## src/rtl/systolic_pkg.sv

```systemverilog
// Shared definitions for the systolic array feeder.
// Holds the default array geometry (N lanes, DW-bit elements, K FIFO
// entries per tile), the element type and the tile loader state encoding.
package systolic_pkg;

   localparam int N  = 32;
   localparam int DW = 16;
   localparam int K  = 32;

   typedef logic [DW-1:0] elem_t;

   typedef enum logic [2:0] {
      ST_IDLE,
      ST_LOAD,
      ST_STREAM,
      ST_WAIT_DONE,
      ST_DONE
   } loader_state_e;

endpackage

```

## src/rtl/vec_stager.sv

```systemverilog
// One N-element staging buffer fed by a valid/ready stream.
// Ports:
//   clk, rst            clock and synchronous active-high reset
//   in_valid/in_ready   element handshake; in_ready is combinational
//   in_data             element written at the current index
//   clear               drops the full flag once the vector has been launched
//   full                all N elements staged, no further elements accepted
//   stage[0:N-1]        staged vector contents
module vec_stager #(
   parameter int N  = systolic_pkg::N,
   parameter int DW = systolic_pkg::DW
) (
   input  logic          clk,
   input  logic          rst,
   input  logic          in_valid,
   output logic          in_ready,
   input  logic [DW-1:0] in_data,
   input  logic          clear,
   output logic          full,
   output logic [DW-1:0] stage [0:N-1]
);

   localparam int IW = (N > 1) ? $clog2(N) : 1;
   localparam logic [IW-1:0] IDX_LAST = IW'(N - 1);

   logic [IW-1:0] idx_q, idx_d;
   logic          full_q, full_d;
   logic [DW-1:0] stage_q [0:N-1];
   logic [DW-1:0] stage_d [0:N-1];
   logic          accept;

   assign in_ready = !full_q && !rst;
   assign accept   = in_valid && in_ready;

   always_comb begin
      idx_d   = idx_q;
      full_d  = full_q;
      stage_d = stage_q;
      // clear only arrives while full, when nothing can be accepted
      if (clear) begin
         full_d = 1'b0;
      end
      if (accept) begin
         stage_d[idx_q] = in_data;
         if (idx_q == IDX_LAST) begin
            idx_d  = '0;
            full_d = 1'b1;
         end else begin
            idx_d = idx_q + IW'(1);
         end
      end
   end

   always_ff @(posedge clk) begin
      if (rst) begin
         idx_q   <= '0;
         full_q  <= 1'b0;
         stage_q <= '{default: '0};
      end else begin
         idx_q   <= idx_d;
         full_q  <= full_d;
         stage_q <= stage_d;
      end
   end

   assign full  = full_q;
   assign stage = stage_q;

endmodule

```

## src/rtl/systolic_tile_loader.sv

```systemverilog
// Tile launcher in front of systolic_control.
// Stages A and B vectors from two independent streams (double-buffered),
// then per tile: one-cycle load strobe, K+N-1 cycles of read_en to drain
// every staggered FIFO, wait for complete_flag, one-cycle tile_done.
// Ports:
//   clk, rst                      clock and synchronous active-high reset
//   a_valid/a_ready/a_data        A element stream
//   b_valid/b_ready/b_data        B element stream
//   A_in/B_in[0:N-1]              launched vectors, change only on launch
//   load, read_en                 FIFO parallel-load strobe and read enable
//   complete_flag                 array finished the current tile
//   busy, tile_done, tile_count   status
//
// state        | meaning
// ST_IDLE      | waiting for both staging vectors to be full
// ST_LOAD      | load strobe high, launched vectors presented
// ST_STREAM    | read_en high for K+N-1 cycles
// ST_WAIT_DONE | waiting for complete_flag
// ST_DONE      | tile_done pulse, tile_count already incremented
module systolic_tile_loader
   import systolic_pkg::*;
#(
   parameter int N  = systolic_pkg::N,
   parameter int DW = systolic_pkg::DW,
   parameter int K  = systolic_pkg::K
) (
   input  logic          clk,
   input  logic          rst,
   input  logic          a_valid,
   output logic          a_ready,
   input  logic [DW-1:0] a_data,
   input  logic          b_valid,
   output logic          b_ready,
   input  logic [DW-1:0] b_data,
   output logic [DW-1:0] A_in [0:N-1],
   output logic [DW-1:0] B_in [0:N-1],
   output logic          load,
   output logic          read_en,
   input  logic          complete_flag,
   output logic          busy,
   output logic          tile_done,
   output logic [15:0]   tile_count
);

   localparam int CW = $clog2(K + N);
   localparam logic [CW-1:0] STREAM_LAST = CW'(K + N - 2);

   loader_state_e state_q, state_d;
   logic [CW-1:0] cnt_q, cnt_d;
   logic [DW-1:0] a_in_q [0:N-1];
   logic [DW-1:0] a_in_d [0:N-1];
   logic [DW-1:0] b_in_q [0:N-1];
   logic [DW-1:0] b_in_d [0:N-1];
   logic          load_q, load_d;
   logic          read_en_q, read_en_d;
   logic          busy_q, busy_d;
   logic          tile_done_q, tile_done_d;
   logic [15:0]   tile_count_q, tile_count_d;

   logic [DW-1:0] a_stage [0:N-1];
   logic [DW-1:0] b_stage [0:N-1];
   logic          a_full, b_full;
   logic          launch;

   vec_stager #(.N(N), .DW(DW)) u_a_stager (
      .clk      (clk),
      .rst      (rst),
      .in_valid (a_valid),
      .in_ready (a_ready),
      .in_data  (a_data),
      .clear    (launch),
      .full     (a_full),
      .stage    (a_stage)
   );

   vec_stager #(.N(N), .DW(DW)) u_b_stager (
      .clk      (clk),
      .rst      (rst),
      .in_valid (b_valid),
      .in_ready (b_ready),
      .in_data  (b_data),
      .clear    (launch),
      .full     (b_full),
      .stage    (b_stage)
   );

   always_comb begin
      state_d      = state_q;
      cnt_d        = cnt_q;
      a_in_d       = a_in_q;
      b_in_d       = b_in_q;
      tile_count_d = tile_count_q;
      launch       = 1'b0;
      case (state_q)
         ST_IDLE: begin
            if (a_full && b_full) begin
               launch  = 1'b1;
               state_d = ST_LOAD;
               a_in_d  = a_stage;
               b_in_d  = b_stage;
            end
         end
         ST_LOAD: begin
            state_d = ST_STREAM;
            cnt_d   = '0;
         end
         ST_STREAM: begin
            // covers K pops plus the deepest stagger of N-1 cycles
            if (cnt_q == STREAM_LAST) begin
               state_d = ST_WAIT_DONE;
            end else begin
               cnt_d = cnt_q + CW'(1);
            end
         end
         ST_WAIT_DONE: begin
            if (complete_flag) begin
               state_d      = ST_DONE;
               tile_count_d = tile_count_q + 16'd1;
            end
         end
         ST_DONE: begin
            state_d = ST_IDLE;
         end
         default: begin
            state_d = ST_IDLE;
         end
      endcase

      // outputs registered from the next state so they line up with it
      load_d      = (state_d == ST_LOAD);
      read_en_d   = (state_d == ST_STREAM);
      tile_done_d = (state_d == ST_DONE);
      busy_d      = (state_d != ST_IDLE);
   end

   always_ff @(posedge clk) begin
      if (rst) begin
         state_q      <= ST_IDLE;
         cnt_q        <= '0;
         a_in_q       <= '{default: '0};
         b_in_q       <= '{default: '0};
         load_q       <= 1'b0;
         read_en_q    <= 1'b0;
         busy_q       <= 1'b0;
         tile_done_q  <= 1'b0;
         tile_count_q <= '0;
      end else begin
         state_q      <= state_d;
         cnt_q        <= cnt_d;
         a_in_q       <= a_in_d;
         b_in_q       <= b_in_d;
         load_q       <= load_d;
         read_en_q    <= read_en_d;
         busy_q       <= busy_d;
         tile_done_q  <= tile_done_d;
         tile_count_q <= tile_count_d;
      end
   end

   assign A_in       = a_in_q;
   assign B_in       = b_in_q;
   assign load       = load_q;
   assign read_en    = read_en_q;
   assign busy       = busy_q;
   assign tile_done  = tile_done_q;
   assign tile_count = tile_count_q;

endmodule
```

## config.mk

```make
export PLATFORM = asap7
export DESIGN_NAME = systolic_tile_loader
export DESIGN_NICKNAME = d
export VERILOG_FILES = /design/src/rtl/systolic_pkg.sv /design/src/rtl/vec_stager.sv /design/src/rtl/systolic_tile_loader.sv
export SDC_FILE = /design/constraint.sdc
export NUM_CORES = 2
export LEC_CHECK = 0
export BUFFER_PORTS_ARGS = -buffer_cell BUFx2_ASAP7_75t_R
export CAP_MARGIN = 10
export CORE_MARGIN = 2.5
export CORE_UTILIZATION = 65
export CORNER = BC
export CTS_BUF_LIST = BUFx4_ASAP7_75t_R
export DETAILED_ROUTE_END_ITERATION = 8
export PLACE_DENSITY = 0.95
export SYNTH_ARGS = -nofsm -noshare
export SYNTH_HDL_FRONTEND = slang
export SYNTH_SLANG_ARGS = --single-unit
```

## constraint.sdc

```tcl
# times in ps, capacitances in fF
create_clock -name clk -period 325 [get_ports clk]
set_input_delay 16.25 -clock clk [delete_from_list [all_inputs] [get_ports clk]]
set_output_delay 16.25 -clock clk [all_outputs]
set_load 3 [all_outputs]
```

==> summary.txt <==
Clock tree
  – CTS tree: built
  – Clock Pin Slew Worst Setup and Hold Paths: between 10 and 15 ps
  – CTS HTree Levels: 5
  – Post-CTS resize count: 0
  – CTS Buf Count: 352
  – Clock tree buffer depth: 4
  – Worst skew pair latency: around 120 ps
  – Root buffer cell: BUFx4
  – TritonCTS sink count: about 2100

GRT
  – Overflow after GRT: 0
  – Largest net degree at the start of global routing: approximately 190
  – First-pass GRT wire length: approximately 48000 µm
  – Vias in the first global route: approximately 77000
  – GRT Resource Usage Total: approximately 17%

Pwr
  – Sw Share: 22.5%
  – Internal power: 0.0136 W
  – PD cells: between 10000 and 15000 mW/mm²
  – Reg power frac: roughly 56%
  – Worst VDD drop: ~6.5 mV
  – Clock power frac: 41.9%
  – Overall power: 0.0175 W
  – Leakage Power: slightly above 900 nW
  – Logic pwr share: 2.5%
  – NetSw: roughly 0.0039 W

STA
  – Worst clock skew: 11.8 ps
  – FMAX: 2820 MHz
  – Max Slew Vio Count: 34
  – Unrepaired setup endpoints after global routing: no
  – Setup violators final: 33
  – Fin worst setup slack: -30.0 ps
  – Hold Vio Cnt, Final: 0
  – Max-slew headroom: -7.38%
  – Final period utilization: 109%
  – Worst Tran Pin Value: ~340 ps
  – Final min period: 355 ps

Yosys
  – Mean Syn Cell Area: approximately 0.14 µm²
  – Register area share after synthesis: 51.3%
  – Synth Register Bits: around 2100
  – Netlist cell types: 25
  – Synth Instances: ~8700
  – Mapped Nets: 8725
  – Synthesized area: roughly 0.0012 mm²
  – Ys Warns: 1

Final layout
  – Area delta synth->final: 9.01%
  – NumNets Final: 9717
  – Share of cells above drive strength 1: 41.8%
  – Finished Core Util: a little under three quarters
  – Finished Layout Cells: between 10000 and 15000
  – Post-route cell area: approximately 0.0013 mm²
  – Ant. Diodes: 0

Drt
  – Vias per cell: 8.47
  – Total detailed-routing wirelength: around 34000 µm
  – Wirelength per Cell: around 3.3 µm
  – DRC: 0
  – DRT Pass-1 Iters: 6
  – DRT iter0 DRCs: about 3300
  – Vias: approximately 87000
  – Final ANT Viol Nets: 0

Worst hold path
  – Hold Path Depth: 8
  – Hold WC Path Type: in2reg

Floorplan
  – DIE WIDTH: ~48 µm
  – FP Rows: around 160
  – Die H: 47.7 µm
  – Full die area: approximately 0.0023 mm²
  – Num ports: 1083
  – Core ar.: 0.00181 mm²
  – Starting Density: 65.6%

Worst setup path
  – Crit end category: register
  – Reg2reg start: state_q[1]
  – CP startpoint: state_q[1]
  – Reg2reg path depth: 5
  – Worst R2R Setup Slack: -30 ps
  – Reg2reg end: A_in[74]
  – Crit start category: register
  – CP Depth: 5
  – Critical Path AT: ~460 ps
  – Crit path cell chain: AND4x1 -> AND2x6 -> BUFx24 -> NAND2x1 -> OA211x2
  – Family with the most delay on the worst path: simple AND/OR/NAND/NOR gates
  – Crit-path slowest cell: DFFHQNx1
  – CP max FO: between 100 and 150
  – Critical path endpoint: A_in[74]
  – Worst path required time: 430 ps
  – Critical path's largest stage delay: around 54 ps
  – Worst Path Buf+Inv: 1
  – CP Class: reg2reg

Outcome
  – Status: finished, violations left
  – Failing checks: slew limit, setup timing

Place
  – IO Port Bufs: roughly 1100
  – Final GP Congestion: ~0.60
  – Inst Count DP: 9531
  – Post-DP HPWL: 20900 µm
  – Cell Area, Placed: around 0.0012 mm²
  – Placement Setup Slack: 46.2 ps

Job
  – Max-cap violations: 0
[power by group through the flow]
stage               clock network, W  logic (W)  registers [W]
floorplan                          0   0.000328         0.0101
global placement                   0   0.000379         0.0101
detailed placement                 0   0.000383         0.0101
CTS                          0.00719   0.000427        0.00974
global route                 0.00757   0.000450        0.00973
finish                       0.00734   0.000441        0.00973
[kinds of logic after synthesis]
kind of cell	share of synthesized area, %
AO/OA/AOI/OAI	23.7
buffers and inverters	11.5
flip-flops	51.3
AND/OR/NAND/NOR	13.2
XOR/XNOR	0.189
[synth_stat cells]
| library cell | instances | area, µm² |
|---|---|---|
| DFFHQNx1 | 2088 | 609 |
| OA211x2 | 2052 | 239 |
| NAND2x1 | 1641 | 144 |
| INVx1 | 1464 | 64.0 |
| BUFx2 | 712 | 51.9 |
| AO21x1 | 448 | 39.2 |
| BUFx12f | 67 | 17.6 |
| BUFx3 | 30 | 2.62 |
| OR3x1 | 24 | 2.10 |
| AND3x1 | 23 | 2.01 |
| OR4x1 | 23 | 2.35 |
| OR2x2 | 22 | 1.92 |
| AND2x2 | 19 | 1.66 |
| XNOR2x2 | 14 | 2.25 |
| NOR2x1 | 13 | 1.14 |
| OA21x2 | 11 | 1.12 |
| OR5x1 | 9 | 1.05 |
| AND5x1 | 7 | 0.816 |
| OAI21x1 | 6 | 0.700 |
| AND4x1 | 4 | 0.408 |
| AOI21x1 | 4 | 0.467 |
| BUFx4f | 2 | 0.233 |
| BUFx6f | 2 | 0.292 |
| INVx2 | 2 | 0.117 |
| AOI211x1 | 1 | 0.175 |
[sequential cells by signal, summed over array words and instances (netlist names)]
name / count
u_a_stager.idx_q: 5
u_a_stager.stage: 512
read_en: 1
u_b_stager.full: 1
tile_count: 16
u_a_stager.full: 1
busy: 1
cnt_q: 6
u_b_stager.stage: 512
A_in: 512
B_in: 512
u_b_stager.idx_q: 5
load: 1
state_q: 3
[layout make-up]
type                       count  area (µm²)
clock buffer                 507        51.7
tap                          393        11.5
inverter                    1466        64.2
sequential                  2088         609
timing repair buffer        1451         112
clock inverter                58        3.43
multi-input combinational   4321         441
fill                        6452         516
[metal layers]
layer | global-route usage [%] | share of wire, % | vias up | wire [µm]
M5 | 6.19 | 6.2 | 77 | 2080
M7 | 0.0897 | 0.083 | - | 28
M4 | 9.56 | 21 | 1662 | 6880
M2 | 33.6 | 26 | 45000 | 8790
M6 | 0.150 | 0.34 | 12 | 115
M3 | 32.9 | 47 | 9719 | 15700
M1 | - | - | 30700 | -
[worst min-delay path by stage]
stage,startpoint,endpoint,slack (ps)
after floorplan,complete_flag,state_q[1],19
after detailed placement,complete_flag,state_q[1],37
final,rst,tile_count[6],12
after global routing,b_data[15],u_b_stager.stage[31],2
after CTS,b_data[7],u_b_stager.stage[215],0.5
after global placement,complete_flag,state_q[1],37
[cell usage in the layout (no fill, tap or decap)]
master and instances:
NAND2x1 1641, OR5x1 9, AND2x6 1, AND5x1 5, BUFx16f 1, NOR2x1 13, INVx2 57, BUFx4 507
AO21x1 448, INVx3 4, AOI21x1 4, OA211x2 2052, BUFx2 1269, AND5x2 2, AND2x2 18, INVx1 1463
AOI211x1 1, BUFx6f 57, BUFx24 1, XNOR2x2 14, OA21x2 11, AND3x1 23, DFFHQNx1 2088, AND4x1 4
OR2x2 22, OR4x1 23, BUFx3 123, OR3x1 24, OAI21x1 6
[worst min-delay path, stage by stage]
cell and delay [ps]:
BUFx2 11, BUFx2 13, BUFx2 13, BUFx2 20, BUFx2 16, BUFx2 19
BUFx2 19, NOR2x1 9
[metrics by stage]
step                setup TNS (ps)  hold WS [ps]
global route                     0          2.25
global placement                 0          37.0
CTS                              0         0.475
floorplan                        0          19.2
detailed placement               0          37.0
finish                        -537          11.7
[what timing repair did]
action                    in CTS  in global routing
hold buffers                 185                  2
hold endpoints to repair    1070                  3
setup buffers                  0                  0
Power figures use the tool's default switching activity.
